===== src/rtl/uart_pkg.sv =====
// Shared types and constants for the UART receiver.
// Build option: UART_RX_PARITY_EN adds an even-parity bit to each frame.
package uart_pkg;

  localparam int DEFAULT_CLKS_PER_BIT = 16;
  localparam int UART_DATA_BITS = 8;

`ifdef UART_RX_PARITY_EN
  typedef enum logic [2:0] {
    ST_IDLE,
    ST_START,
    ST_DATA,
    ST_PARITY,
    ST_STOP,
    ST_WAIT_HIGH
  } rx_state_e;
`else
  typedef enum logic [2:0] {
    ST_IDLE,
    ST_START,
    ST_DATA,
    ST_STOP,
    ST_WAIT_HIGH
  } rx_state_e;
`endif

endpackage


===== src/rtl/uart_rx_fifo.sv =====
// Show-ahead receive FIFO: head entry is visible on rdata while non-empty.
// A push while full only lands if a pop frees a slot in the same cycle.
module uart_rx_fifo #(
  parameter int DEPTH = 4,
  parameter int W = 8,
  localparam int AW = $clog2(DEPTH)
) (
  input  logic          clk,
  input  logic          rst,
  input  logic          push,
  input  logic [W-1:0]  wdata,
  input  logic          pop,
  output logic [W-1:0]  rdata,
  output logic          full,
  output logic          empty,
  output logic [AW:0]   count
);

  localparam logic [AW:0] FULL_CNT = (AW+1)'(DEPTH);

  logic [W-1:0]  mem_q [DEPTH];
  logic [W-1:0]  mem_d [DEPTH];
  logic [AW-1:0] wr_q, wr_d;
  logic [AW-1:0] rd_q, rd_d;
  logic [AW:0]   cnt_q, cnt_d;
  logic          do_push;
  logic          do_pop;

  assign full    = (cnt_q == FULL_CNT);
  assign empty   = (cnt_q == '0);
  assign do_pop  = pop && !empty;
  assign do_push = push && (!full || do_pop);
  assign rdata   = mem_q[rd_q];
  assign count   = cnt_q;

  // Pointer, storage and occupancy update.
  always_comb begin
    mem_d = mem_q;
    wr_d  = wr_q;
    rd_d  = rd_q;
    cnt_d = cnt_q;
    if (do_push) begin
      mem_d[wr_q] = wdata;
      wr_d = wr_q + 1'b1;
    end
    if (do_pop) begin
      rd_d = rd_q + 1'b1;
    end
    case ({do_push, do_pop})
      2'b10:   cnt_d = cnt_q + 1'b1;
      2'b01:   cnt_d = cnt_q - 1'b1;
      default: cnt_d = cnt_q;
    endcase
  end

  // FIFO state registers.
  always_ff @(posedge clk or posedge rst) begin
    if (rst) begin
      mem_q <= '{default: '0};
      wr_q  <= '0;
      rd_q  <= '0;
      cnt_q <= '0;
    end else begin
      mem_q <= mem_d;
      wr_q  <= wr_d;
      rd_q  <= rd_d;
      cnt_q <= cnt_d;
    end
  end

endmodule


===== src/rtl/uart_rx_buf.sv =====
// UART receiver (8N1, or 8E1 with UART_RX_PARITY_EN) feeding a small FIFO.
// Framing errors park the FSM until the line returns high (break-safe).
module uart_rx_buf
  import uart_pkg::*;
#(
  parameter int CLKS_PER_BIT = DEFAULT_CLKS_PER_BIT,
  parameter int FIFO_DEPTH = 4
) (
  input  logic                      clk,
  input  logic                      rst,
  input  logic                      rx,
  output logic [UART_DATA_BITS-1:0] rx_data,
  output logic                      rx_valid,
  input  logic                      rx_ready,
  output logic                      frame_err,
  output logic                      overrun,
`ifdef UART_RX_PARITY_EN
  output logic                      parity_err,
`endif
  output logic                      busy
);

  localparam int CW = $clog2(FIFO_DEPTH) + 1;
  localparam logic [10:0] BIT_M1  = 11'(CLKS_PER_BIT - 1);
  localparam logic [10:0] HALF_M1 = 11'(CLKS_PER_BIT / 2 - 1);

  logic        rx_meta_q, rx_s_q;
  rx_state_e   state_q, state_d;
  logic [10:0] cnt_q, cnt_d;
  logic [2:0]  bit_q, bit_d;
  logic [UART_DATA_BITS-1:0] shift_q, shift_d;
  logic        fe_q, fe_d;
  logic        ov_q, ov_d;
  logic        push_req;
  logic        pop;
  logic        fifo_full, fifo_empty;
  logic [CW-1:0] fifo_count;
  logic [UART_DATA_BITS-1:0] fifo_rdata;
`ifdef UART_RX_PARITY_EN
  logic        pbad_q, pbad_d;
  logic        pe_q, pe_d;
`endif

  // Two-flop synchronizer; idle-high reset avoids a false start bit.
  always_ff @(posedge clk or posedge rst) begin
    if (rst) begin
      rx_meta_q <= 1'b1;
      rx_s_q    <= 1'b1;
    end else begin
      rx_meta_q <= rx;
      rx_s_q    <= rx_meta_q;
    end
  end

  // Frame decoder: next state, bit timing, byte assembly and push.
  always_comb begin
    state_d  = state_q;
    cnt_d    = cnt_q + 11'd1;
    bit_d    = bit_q;
    shift_d  = shift_q;
    fe_d     = 1'b0;
    push_req = 1'b0;
`ifdef UART_RX_PARITY_EN
    pbad_d   = pbad_q;
    pe_d     = 1'b0;
`endif
    unique case (state_q)
      ST_IDLE: begin
        cnt_d = '0;
        bit_d = '0;
`ifdef UART_RX_PARITY_EN
        pbad_d = 1'b0;
`endif
        if (!rx_s_q) state_d = ST_START;
      end
      ST_START: begin
        if (cnt_q == HALF_M1) begin
          cnt_d   = '0;
          state_d = rx_s_q ? ST_IDLE : ST_DATA;
        end
      end
      ST_DATA: begin
        if (cnt_q == BIT_M1) begin
          cnt_d   = '0;
          shift_d = {rx_s_q, shift_q[UART_DATA_BITS-1:1]};
          bit_d   = bit_q + 3'd1;
          if (bit_q == 3'd7) begin
`ifdef UART_RX_PARITY_EN
            state_d = ST_PARITY;
`else
            state_d = ST_STOP;
`endif
          end
        end
      end
`ifdef UART_RX_PARITY_EN
      ST_PARITY: begin
        if (cnt_q == BIT_M1) begin
          cnt_d   = '0;
          pbad_d  = (rx_s_q != ^shift_q);
          pe_d    = (rx_s_q != ^shift_q);
          state_d = ST_STOP;
        end
      end
`endif
      ST_STOP: begin
        if (cnt_q == BIT_M1) begin
          cnt_d = '0;
          if (rx_s_q) begin
`ifdef UART_RX_PARITY_EN
            push_req = !pbad_q;
`else
            push_req = 1'b1;
`endif
            state_d = ST_IDLE;
          end else begin
            fe_d    = 1'b1;
            state_d = ST_WAIT_HIGH;
          end
        end
      end
      ST_WAIT_HIGH: begin
        cnt_d = '0;
        if (rx_s_q) state_d = ST_IDLE;
      end
      default: begin
        cnt_d   = '0;
        state_d = ST_IDLE;
      end
    endcase
    ov_d = push_req && fifo_full && !pop;
  end

  // Decoder state and status pulse registers.
  always_ff @(posedge clk or posedge rst) begin
    if (rst) begin
      state_q <= ST_IDLE;
      cnt_q   <= '0;
      bit_q   <= '0;
      shift_q <= '0;
      fe_q    <= 1'b0;
      ov_q    <= 1'b0;
`ifdef UART_RX_PARITY_EN
      pbad_q  <= 1'b0;
      pe_q    <= 1'b0;
`endif
    end else begin
      state_q <= state_d;
      cnt_q   <= cnt_d;
      bit_q   <= bit_d;
      shift_q <= shift_d;
      fe_q    <= fe_d;
      ov_q    <= ov_d;
`ifdef UART_RX_PARITY_EN
      pbad_q  <= pbad_d;
      pe_q    <= pe_d;
`endif
    end
  end

  uart_rx_fifo #(
    .DEPTH (FIFO_DEPTH),
    .W     (UART_DATA_BITS)
  ) u_fifo (
    .clk   (clk),
    .rst   (rst),
    .push  (push_req),
    .wdata (shift_q),
    .pop   (pop),
    .rdata (fifo_rdata),
    .full  (fifo_full),
    .empty (fifo_empty),
    .count (fifo_count)
  );

  assign rx_valid  = (fifo_count != '0);
  assign pop       = rx_valid && rx_ready;
  assign rx_data   = fifo_empty ? '0 : fifo_rdata;
  assign frame_err = fe_q;
  assign overrun   = ov_q;
  assign busy      = (state_q != ST_IDLE);
`ifdef UART_RX_PARITY_EN
  assign parity_err = pe_q;
`endif

endmodule


===== config.mk =====
export PLATFORM = ihp-sg13g2
export DESIGN_NAME = uart_rx_buf
export DESIGN_NICKNAME = d
export VERILOG_FILES = /design/src/rtl/uart_pkg.sv /design/src/rtl/uart_rx_fifo.sv /design/src/rtl/uart_rx_buf.sv
export SDC_FILE = /design/constraint.sdc
export NUM_CORES = 1
export LEC_CHECK = 0
export BUFFER_PORTS_ARGS = -buffer_cell sg13g2_buf_1
export CAP_MARGIN = 20
export CORE_MARGIN = 22
export CORE_UTILIZATION = 54
export DETAILED_ROUTE_END_ITERATION = 6
export PLACE_DENSITY = 0.88
export SYNTH_ARGS = -nofsm -noshare
export SYNTH_HDL_FRONTEND = slang
export SYNTH_SLANG_ARGS = --single-unit

===== constraint.sdc =====
create_clock -name clk -period 1.71 [get_ports clk]
set_clock_uncertainty 0.1 [all_clocks]
set_input_delay 0.2565 -clock clk [delete_from_list [all_inputs] [get_ports clk]]
set_output_delay 0.2565 -clock clk [all_outputs]
set_load 0.02 [all_outputs]

==> key figures, run 1 <==
Layout
  – Area grow syn2layout: 11.4%
  – Share of layout cells above drive strength 1: 8.16%
  – Area of the multi-input gates: 2300 sq um
  – Seq. cell area: 3330 sq um
  – Layout Nets: 325
  – Layout fillers: 499
  – Commonest non-fill, non-tap cell in the layout: dfrbpq_1
  – Ant. Diodes: 0
  – Commonest non-fill, non-tap cells in the layout: 67 x dfrbpq_1, 43 x buf_1, 40 x mux2_1
  – Final core utilization: 61.4%

Floorplanning
  – Die Span Y: 148 um
  – Die Area: 21900 sq um
  – # Taps: 0
  – Die X: 148 um
  – Row count: 27
  – Initial Utilization: 55.1%
  – Core region area: 10600 sq um
  – Ports: 16

CTS
  – Reg clk slew, reported paths: 0.03 ns
  – CTS root buf: buf_4
  – Clk Latency, worst-skew pair: 0.34 ns
  – Setup repair bufs after CTS: 0
  – CTS sink cnt: 68
  – H-tree depth: 4
  – CTS Buf Count: 17
  – CTS tree: done
  – Deepest clock path buffer count: 2

Worst setup path
  – R2R Path Start: cnt_q[7]$_DFF_PP0_
  – Setup Crit Path Kind: flop to output pin
  – R2r endpoint: u_fifo.mem_q[22]$_DFFE_PP0P_
  – Critical Path RT: 1.35 ns
  – Crit path launch type: flop
  – CP Capture Point: rx_data[3]
  – Worst R2R Path Depth: 5
  – Worst endpoint data arrival time: 1.21 ns
  – Reg2reg setup slack: 0.23 ns
  – Critical path capture point type: output pin
  – Crit path from: u_fifo.rd_q[1]$_DFFE_PP0P_
  – Critical path peak fanout: 6

STA
  – Fin crit share: 91.7%
  – RSZ-0062 raised after global routing: no
  – Fmax: 638 MHz
  – Max-fanout violation count: 1
  – PnR worst setup slack: 0.142 ns
  – Final setup viols: 0
  – Setup TNS: 0 ns
  – Hold Slack: 0.0820 ns
  – Relative slew slack: 89.3%
  – Hold Vio Cnt, Final: 0
  – Measured slew at the worst slew-check pin: 0.268 ns
  – Max Slew Vio Count: 0
  – Tmin final: 1.57 ns

Global routing
  – Vias in the first global route: 2225
  – First-pass GRT wire length: 13900 um
  – Initial antenna violation count: 0
  – GRT Util Overall: 5.82%
  – GR Overflow Total: 0
  – Largest net degree at the start of global routing: 17

Routing
  – Detailed Routing Iterations Pass 1: 4
  – Wirelength per Cell: 26.0 um
  – DRT Wirelength: 8620 um
  – Post-DRT Antenna Nets: 0
  – Iter 0 DRT Violations: 98
  – DR vias/cell: 6.48
  – DRC viols: 0
  – Vias: 2144

Placement
  – Gpl congestion: 0.470
  – Setup WS pre-CTS: 0.229 ns
  – DP HPWL: 6270 um
  – IO buf count: 15

Power
  – Clock power frac: 26.8%
  – LEAKAGE: 298 nW
  – Total internal power: 3.50 mW
  – Switch share: 19.7%
  – Logic pwr share: 14.3%
  – Register share of total power: 58.9%
  – Net Switching: 0.860 mW
  – Power Dens Cells: 671 nW/um^2
  – VDD IR max: 0.00998 V
  – Total power: 4.36 mW

Synthesis
  – Sequential fraction of the synthesis area: 57.2%
  – Mapped cell area: 5830 sq um
  – Post-synth top area cell: dfrbpq_1
  – Net Count, Synth: 273
  – Synthesized area per cell: 21.7 sq um
  – Post-synth top area share: 57.2%
  – Post-synth top flop: dfrbpq_1
  – Synth unique cells: 32
  – Synth top area cells: dfrbpq_1 57%, mux2_1 12%, mux4_1 5.2%
  – Post-Synthesis Cells: 269
  – Seq cells post-synth: 68
  – Synth Warn #: 1

Outcome
  – Outcome: finished, violations left
  – Violated checks: max-fanout violations

Job
  – Max-cap viol count: 0

Worst hold path
  – Worst hold path class: input port to async pin
[worst min-delay path by stage]
stage / to / cells past startpoint / slack, ns / start
after floorplan: rx_s_q$_DFF_PP1_ / 0 / 0.08 / rx_meta_q$_DFF_PP1_
after global placement: rx_s_q$_DFF_PP1_ / 0 / 0.09 / rx_meta_q$_DFF_PP1_
after detailed placement: rx_s_q$_DFF_PP1_ / 0 / 0.10 / rx_meta_q$_DFF_PP1_
after CTS: cnt_q[1]$_DFF_PP0_ / 2 / 0.08 / rst
after global routing: cnt_q[2]$_DFF_PP0_ / 2 / 0.08 / rst
final: cnt_q[1]$_DFF_PP0_ / 2 / 0.08 / rst
[layer usage]
layer	routed length, um	global-route usage, %	up-vias
Metal5	0	0	-
Metal4	187	0.0214	0
Metal3	3480	8.66	49
Metal2	4950	15.5	965
Metal1	-	-	1130
[critical path: stages, from the launching register on]
cell and delay (ns):
dfrbpq_1 0.30, buf_1 0.21, mux4_1 0.17, nor2b_1 0.07, buf_1 0.12
[sequential cells by signal (all words and copies together), names as in the netlist]
| name | cells |
|---|---|
| bit_q | 3 |
| cnt_q | 11 |
| frame_err | 1 |
| overrun | 1 |
| rx_meta_q | 1 |
| rx_s_q | 1 |
| shift_q | 8 |
| state_q | 3 |
| u_fifo.count | 3 |
| u_fifo.mem_q | 32 |
| u_fifo.rd_q | 2 |
| u_fifo.wr_q | 2 |
[per-stage QoR]
step	cell area, sq um	instances
after CTS	6490	331
final	6490	331
after global routing	6490	331
after floorplan	5830	269
after detailed placement	6020	301
after global placement	6020	301
[cells in the mapped netlist (2+ instances only)]
cell / instances
and2_1: 4
nand3_1: 11
nor3_1: 8
o21ai_1: 15
mux4_1: 8
nor2_2: 3
mux2_1: 40
nand2b_1: 2
xnor2_1: 5
buf_1: 7
xor2_1: 8
a21o_1: 2
a21oi_1: 3
or2_1: 2
nor4_1: 6
nand4_1: 7
nand2_1: 10
dfrbpq_1: 68
buf_4: 4
nor2_1: 25
inv_1: 11
nand3b_1: 2
nor2b_1: 9
[final cells by class]
class	instances	share of cell area (%)
flip-flops and latches	68	51.3
multi-input cells	178	35.5
clock buffers	17	6.04
repair buffers	45	5.20
clock inverters	12	1.01
inverters	11	0.950
[power by group through the flow]
stage | registers, mW | logic [mW] | clock network, mW
6_report | 2.57 | 0.623 | 1.17
5_1_grt | 2.58 | 0.671 | 1.24
4_1_cts | 2.56 | 0.626 | 1.18
3_5_place_dp | 2.59 | 0.617 | 0
3_3_place_gp | 2.57 | 0.604 | 0
2_1_floorplan | 2.50 | 0.576 | 0
[cells by family (layout without fill, tap and decap cells)]
| logic type | count (synthesis) | in the layout | synth area share [%] |
|---|---|---|---|
| mux | 48 | 48 | 17.7 |
| xor+xnor | 13 | 13 | 3.24 |
| compound gates | 21 | 21 | 3.49 |
| buf+inv | 23 | 85 | 3.30 |
| simple gates | 96 | 96 | 15.1 |
| flops | 68 | 68 | 57.2 |
[timing repair]
item | in CTS | in global routing
hold buffers | 1 | 0
gates resized for setup | 0 | 1
endpoints found under the setup margin | 0 | 1
endpoints found under the hold margin | 1 | 0
No activity file was read; power rests on OpenSTA's default activity.
==> run 2, diff against run 1 <==
- CORE_UTILIZATION: 54 -> 49
- PLACE_DENSITY: 0.88 -> 0.82
==> run 2 against run 1 <==
Net effect:
- the flow still finishes with violations (max-fanout violations)
- total power about the same
- largest cell class unchanged
- global-route usage down 0.38 points
- sequential share of layout area down 0.20 points
==> key figures, run 2 (synthesis results as in run 1) <==
Outcome
  – Outcome: finished, violations left
  – Violated checks: max-fanout violations

Layout
  – Biggest register: u_fifo.mem_q
  – Max reg flops: 32 (unchanged)
  – Biggest registers after layout: u_fifo.mem_q (32), cnt_q (11), shift_q (8)
  – Final core utilization: 56.5% (-4.8 points)
  – Area grow syn2layout: 11.9%
  – Commonest non-fill, non-tap cell in the layout: dfrbpq_1
  – Ant. Diodes: 0 (unchanged)
  – Layout Nets: 326 (+0.31%)
  – Layout fillers: 581 (+16%)
  – Area of the multi-input gates: 2300 sq um (unchanged)
  – Seq. cell area: 3330 sq um (unchanged)
  – Design area: 6520 sq um (+0.39%)
  – Post-Layout Cell Count: 332 (+0.30%)
  – Commonest non-fill, non-tap cells in the layout: 67 x dfrbpq_1, 42 x buf_1, 40 x mux2_1
  – Share of layout cells above drive strength 1: 8.73% (+0.58 points)

STA
  – Setup TNS: 0 ns (unchanged)
  – Max-fanout violation count: 1 (unchanged)
  – Fin crit share: 93.1% (+1.4 points)
  – Max Slew Vio Count: 0 (unchanged)
  – Relative slew slack: 88.1% (-1.3 points)
  – Final setup viols: 0 (unchanged)
  – Hold Vio Cnt, Final: 0 (unchanged)
  – Tmin final: 1.59 ns (+0.0244 ns)
  – Measured slew at the worst slew-check pin: 0.300 ns (+0.0319 ns)
  – RSZ-0062 raised after global routing: no
  – Fmax: 628 MHz (-1.5%)

CTS
  – CTS tree: done
  – Deepest clock path buffer count: 2 (unchanged)
  – CTS Buf Count: 17 (unchanged)
  – H-tree depth: 4 (unchanged)
  – Reg clk slew, reported paths: 0.03 ns (about the same)
  – Clk Latency, worst-skew pair: 0.33 ns (about the same)
  – CTS root buf: buf_4
  – CTS sink cnt: 68 (unchanged)

Worst setup path
  – Critical Path RT: 1.35 ns (about the same)
  – Setup Crit Path Kind: flop to output pin
  – Critical path peak fanout: 6 (unchanged)
  – Critical path capture point type: output pin
  – Crit path launch type: flop
  – Worst endpoint data arrival time: 1.24 ns (+0.03 ns)

Placement
  – DP HPWL: 6430 um (+2.6%)
  – IO buf count: 15 (unchanged)
  – Gpl congestion: 0.489 (+3.9%)
  – Area after DPL: 6020 sq um (unchanged)
  – Dpl cells: 301 (unchanged)

Routing
  – DRT Wirelength: 8740 um (+1.3%)
  – Post-DRT Antenna Nets: 0 (unchanged)
  – DR vias/cell: 6.55 (+1.0%)
  – Detailed Routing Iterations Pass 1: 4 (unchanged)
  – Wirelength per Cell: 26.3 um (+1.0%)
  – Vias: 2173 (+1.4%)
  – Iter 0 DRT Violations: 132 (+35%)
  – DRC viols: 0 (unchanged)

Floorplanning
  – Initial Utilization: 50.5% (-4.5 points)
  – Ports: 16 (unchanged)
  – Die Area: 23400 sq um (+7.1%)
  – # Taps: 0 (unchanged)
  – Die Span Y: 153 um (+3.5%)
  – Core region area: 11500 sq um (+9.0%)
  – Row count: 28 (+3.7%)
  – Die X: 153 um (+3.5%)

Global routing
  – Initial antenna violation count: 0 (unchanged)
  – Most used routing layer: Metal2
  – GRT Metal2 Usage: 14.5% (-0.92 points)
  – Metal4 usage: 0% (-0.021 points)
  – Largest net degree at the start of global routing: 17 (unchanged)
  – GRT Metal3 Usage: 8.01% (-0.65 points)
  – Vias in the first global route: 2320 (+4.3%)
  – GRT Util Overall: 5.44% (-0.38 points)
  – First-pass GRT wire length: 14600 um (+4.5%)
  – GR Overflow Total: 0 (unchanged)

Job
  – Max-cap viol count: 0 (unchanged)

Power
  – VDD IR max: 0.00482 V (-52%)
  – Power Dens Cells: 669 nW/um^2 (-0.30%)
  – LEAKAGE: 354 nW (+19%)

Worst hold path
  – Worst hold path class: input port to async pin
==> run 2: cell count changes in the layout (fill, tap and decap cells not counted), sizes merged <==
cell	delta
buf	+1
==> run 2: worst paths after layout <==
check / endpoint / from / slack [ns] / cells past startpoint
worst max-delay path: rx_data[6] / u_fifo.rd_q[1]$_DFFE_PP0P_ / 0.12 / 4
worst min-delay path: cnt_q[8]$_DFF_PP0_ / rst / 0.05 / 2
worst max register to register: u_fifo.mem_q[7]$_DFFE_PP0P_ / cnt_q[8]$_DFF_PP0_ / 0.17 / 6
worst min register to register: rx_s_q$_DFF_PP1_ / rx_meta_q$_DFF_PP1_ / 0.09 / 0
max in group asynchronous: u_fifo.mem_q[23]$_DFFE_PP0P_ / rst / 0.96 / 4
min in group clk: rx_s_q$_DFF_PP1_ / rx_meta_q$_DFF_PP1_ / 0.09 / 0
==> run 2: worst max-delay path, cell delays in order (launching register included) <==
cell and delay, ns:
dfrbpq_1 0.31, buf_1 0.21, mux4_1 0.12, nor2b_1 0.12, buf_1 0.14
==> run 2: area by class of cell <==
type,instances,share of cell area [%]
timing repair buffer,46,5.57
clock buffer,17,6.01
clock inverter,12,1.00
multi-input combinational,178,35.3
inverter,11,0.946
sequential,68,51.1
==> run 2: what timing repair did <==
| item | in CTS | in global routing |
|---|---|---|
| setup buffers | 0 | 1 |
| setup endpoints to repair | 0 | 5 |
| resized for setup | 0 | 2 |
| endpoints found under the hold margin | 1 | 0 |
| hold buffers | 1 | 0 |
==> run 2: report_power, final <==
| group | switching, mW | internal [mW] |
|---|---|---|
| clock | 0.444 | 0.725 |
| sequential | 0.171 | 2.40 |
| combinational | 0.249 | 0.375 |
==> run 2: layer usage <==
metal   routed length, um  vias to the layer above  part of all wire [%]
Metal1                  -                     1134                     -
Metal2               4940                      993                    57
Metal3               3580                       46                    41
Metal4                212                        0                   2.4
Metal5                  0                        -                     0
==> run 2: per-stage QoR <==
stage	hold slack (ns)	worst slack, ns	power (mW)
finish	0.0525	0.118	4.36
global route	0.0441	0.00627	4.51
CTS	0.0511	0.0194	4.37
detailed placement	0.0882	0.128	3.21
global placement	0.0870	0.191	3.18
floorplan	0.0836	0.312	3.07
==> run 3, diff against run 2 <==
- CORE_UTILIZATION: 49 -> 30
- PLACE_DENSITY: 0.82 -> 0.58
==> run 3 against run 2 <==
Net effect:
- the flow still finishes with violations (max-fanout violations)
- cell count is 0.30% lower
- routed wire length fell by 0.60%
- worst hold slack better by 0.040 ns
- combinational power is 0.8% lower
- sequential power about the same
- worst setup slack better by 0.0096 ns
- critical path depth is the same
- clock-buffer cell count unchanged
- design area increased by 5.2%
- total power up 19%
- die area grew 44%
- clock power grew 70%
- critical endpoint is now rx_data[1]
==> key figures, run 3 (synthesis results as in run 1) <==
Outcome
  – Outcome: finished, violations left
  – Violated checks: max-fanout violations

Layout
  – Commonest non-fill, non-tap cells in the layout: 68 x dfrbpq_1, 40 x mux2_1, 38 x buf_1
  – Area grow syn2layout: 17.7%
  – Biggest registers after layout: u_fifo.mem_q (32), cnt_q (11), shift_q (8)
  – Share of layout cells above drive strength 1: 9.37% (+0.63 points)
  – Biggest register: u_fifo.mem_q
  – Final core utilization: 36.2% (-20 points)
  – Layout Nets: 325 (-0.31%)
  – Commonest non-fill, non-tap cell in the layout: dfrbpq_1
  – Max reg flops: 32 (unchanged)
  – Ant. Diodes: 0 (unchanged)
  – Layout fillers: 1172 (+100%)

Worst setup path
  – Worst-path cell chain: buf_1 > mux4_1 > nor2b_1 > buf_1
  – Setup Crit Path Kind: flop to output pin
  – Worst endpoint data arrival time: 1.23 ns (about the same)
  – Buffers & Inverters on Critical Path: 2 (unchanged)
  – Critical Path RT: 1.35 ns (about the same)
  – Critical path capture point type: output pin
  – Critical-path top delay cell: dfrbpq_1
  – Crit path top cell by count: buf_1
  – Delay-heaviest family, CP: flip-flops
  – Slowest stage delay, CP: 0.41 ns (+0.10 ns)
  – Critical path peak fanout: 8 (+2)
  – Crit path launch type: flop

Floorplanning
  – Die Span Y: 183 um (+20%)
  – Core region area: 18900 sq um (+64%)
  – Row count: 36 (+29%)
  – Initial Utilization: 30.8% (-20 points)
  – Ports: 16 (unchanged)
  – Die X: 183 um (+20%)
  – # Taps: 0 (unchanged)
  – Die Area: 33600 sq um (+44%)

Routing
  – Metal4 wire length: 139 um (-34%)
  – Detailed Routing Iterations Pass 1: 4 (unchanged)
  – DRC viols: 0 (unchanged)
  – Metal3 wire len: 3980 um (+11%)
  – DRT Metal2 WL: 4570 um (-7.6%)
  – Post-DRT Antenna Nets: 0 (unchanged)
  – Iter 0 DRT Violations: 100 (-24%)
  – DR vias/cell: 6.42 (-2.0%)
  – Wirelength per Cell: 26.2 um (-0.29%)
  – Vias: 2124 (-2.3%)
  – DRT Wirelength: 8690 um (-0.60%)

Placement
  – DP HPWL: 6240 um (-3.0%)
  – Gpl congestion: 0.471 (-3.7%)
  – IO buf count: 15 (unchanged)

Global routing
  – Vias in the first global route: 2260 (-2.6%)
  – Most used routing layer: Metal2
  – Largest net degree at the start of global routing: 17 (unchanged)
  – GRT Metal3 Usage: 6.36% (-1.7 points)
  – First-pass GRT wire length: 14400 um (-1.4%)
  – Metal4 usage: 0% (unchanged)
  – GRT Util Overall: 3.80% (-1.6 points)
  – GR Overflow Total: 0 (unchanged)
  – Initial antenna violation count: 0 (unchanged)
  – GRT Metal2 Usage: 9.17% (-5.4 points)

STA
  – Max Slew Vio Count: 0 (unchanged)
  – Relative slew slack: 85.2% (-2.9 points)
  – Hold Vio Cnt, Final: 0 (unchanged)
  – Measured slew at the worst slew-check pin: 0.371 ns (+0.0715 ns)
  – RSZ-0062 raised after global routing: no
  – Tmin final: 1.58 ns (-0.00957 ns)
  – Max-fanout violation count: 1 (unchanged)
  – Setup TNS: 0 ns (unchanged)
  – Fmax: 632 MHz (+0.60%)
  – Final setup viols: 0 (unchanged)
  – Hold Slack: 0.0921 ns (+0.0396 ns)
  – Fin crit share: 92.5% (-0.56 points)

CTS
  – Clk Latency, worst-skew pair: 0.29 ns (-0.04 ns)
  – Deepest clock path buffer count: 2 (unchanged)
  – CTS tree: done
  – Post-CTS Hold Fix Bufs: 1 (unchanged)
  – Post-CTS Resized: 0 (unchanged)
  – CTS Buf Count: 17 (unchanged)
  – CTS root buf: buf_8
  – Setup repair bufs after CTS: 0 (unchanged)
  – CTS sink cnt: 68 (unchanged)
  – Reg clk slew, reported paths: 0.03 ns (about the same)
  – H-tree depth: 4 (unchanged)

Power
  – LEAKAGE: 798 nW (+130%)
  – Power Dens Cells: 754 nW/um^2 (+13%)
  – Total power: 5.17 mW (+19%)
  – VDD IR max: 0.00441 V (-8.5%)

Worst hold path
  – Worst hold path class: flop to flop

Job
  – Max-cap viol count: 0 (unchanged)
==> run 3: through the flow <==
step	std cells	area [sq um]	setup WS, ns
after floorplan	269	5830	0.312
after global placement	301	6030	0.252
after detailed placement	301	6030	0.210
after CTS	331	6860	0.0878
after global routing	331	6860	0.0241
final	331	6860	0.127
==> run 3: per-layer routing <==
layer	share of wire (%)	up-vias
Metal1	-	1129
Metal2	53	967
Metal3	46	28
Metal4	1.6	0
Metal5	0	-
==> run 3: worst paths after layout <==
kind / from / to / slack [ns] / depth (start not counted)
min in group asynchronous: rst / cnt_q[10]$_DFF_PP0_ / 0.15 / 2
worst min-delay path: rx_meta_q$_DFF_PP1_ / rx_s_q$_DFF_PP1_ / 0.09 / 0
max in group asynchronous: rst / u_fifo.mem_q[30]$_DFFE_PP0P_ / 0.92 / 4
worst max register to register: cnt_q[7]$_DFF_PP0_ / u_fifo.mem_q[16]$_DFFE_PP0P_ / 0.24 / 6
worst min register to register: rx_meta_q$_DFF_PP1_ / rx_s_q$_DFF_PP1_ / 0.09 / 0
worst max-delay path: u_fifo.rd_q[0]$_DFFE_PP0P_ / rx_data[1] / 0.13 / 4
==> run 3: power by group <==
| part | switching, mW | internal (mW) | total, mW |
|---|---|---|---|
| sequential | 0.164 | 2.40 | 2.56 |
| combinational | 0.241 | 0.379 | 0.619 |
| clock | 0.571 | 1.42 | 1.99 |
| total | 0.976 | 4.20 | 5.17 |
==> run 3: layout make-up <==
class	count	area [sq um]	share of cell area [%]
clock inverter	12	65.3	0.952
multi-input combinational	178	2300	33.6
clock buffer	17	749	10.9
timing repair buffer	45	347	5.05
sequential	68	3330	48.6
inverter	11	61.7	0.899
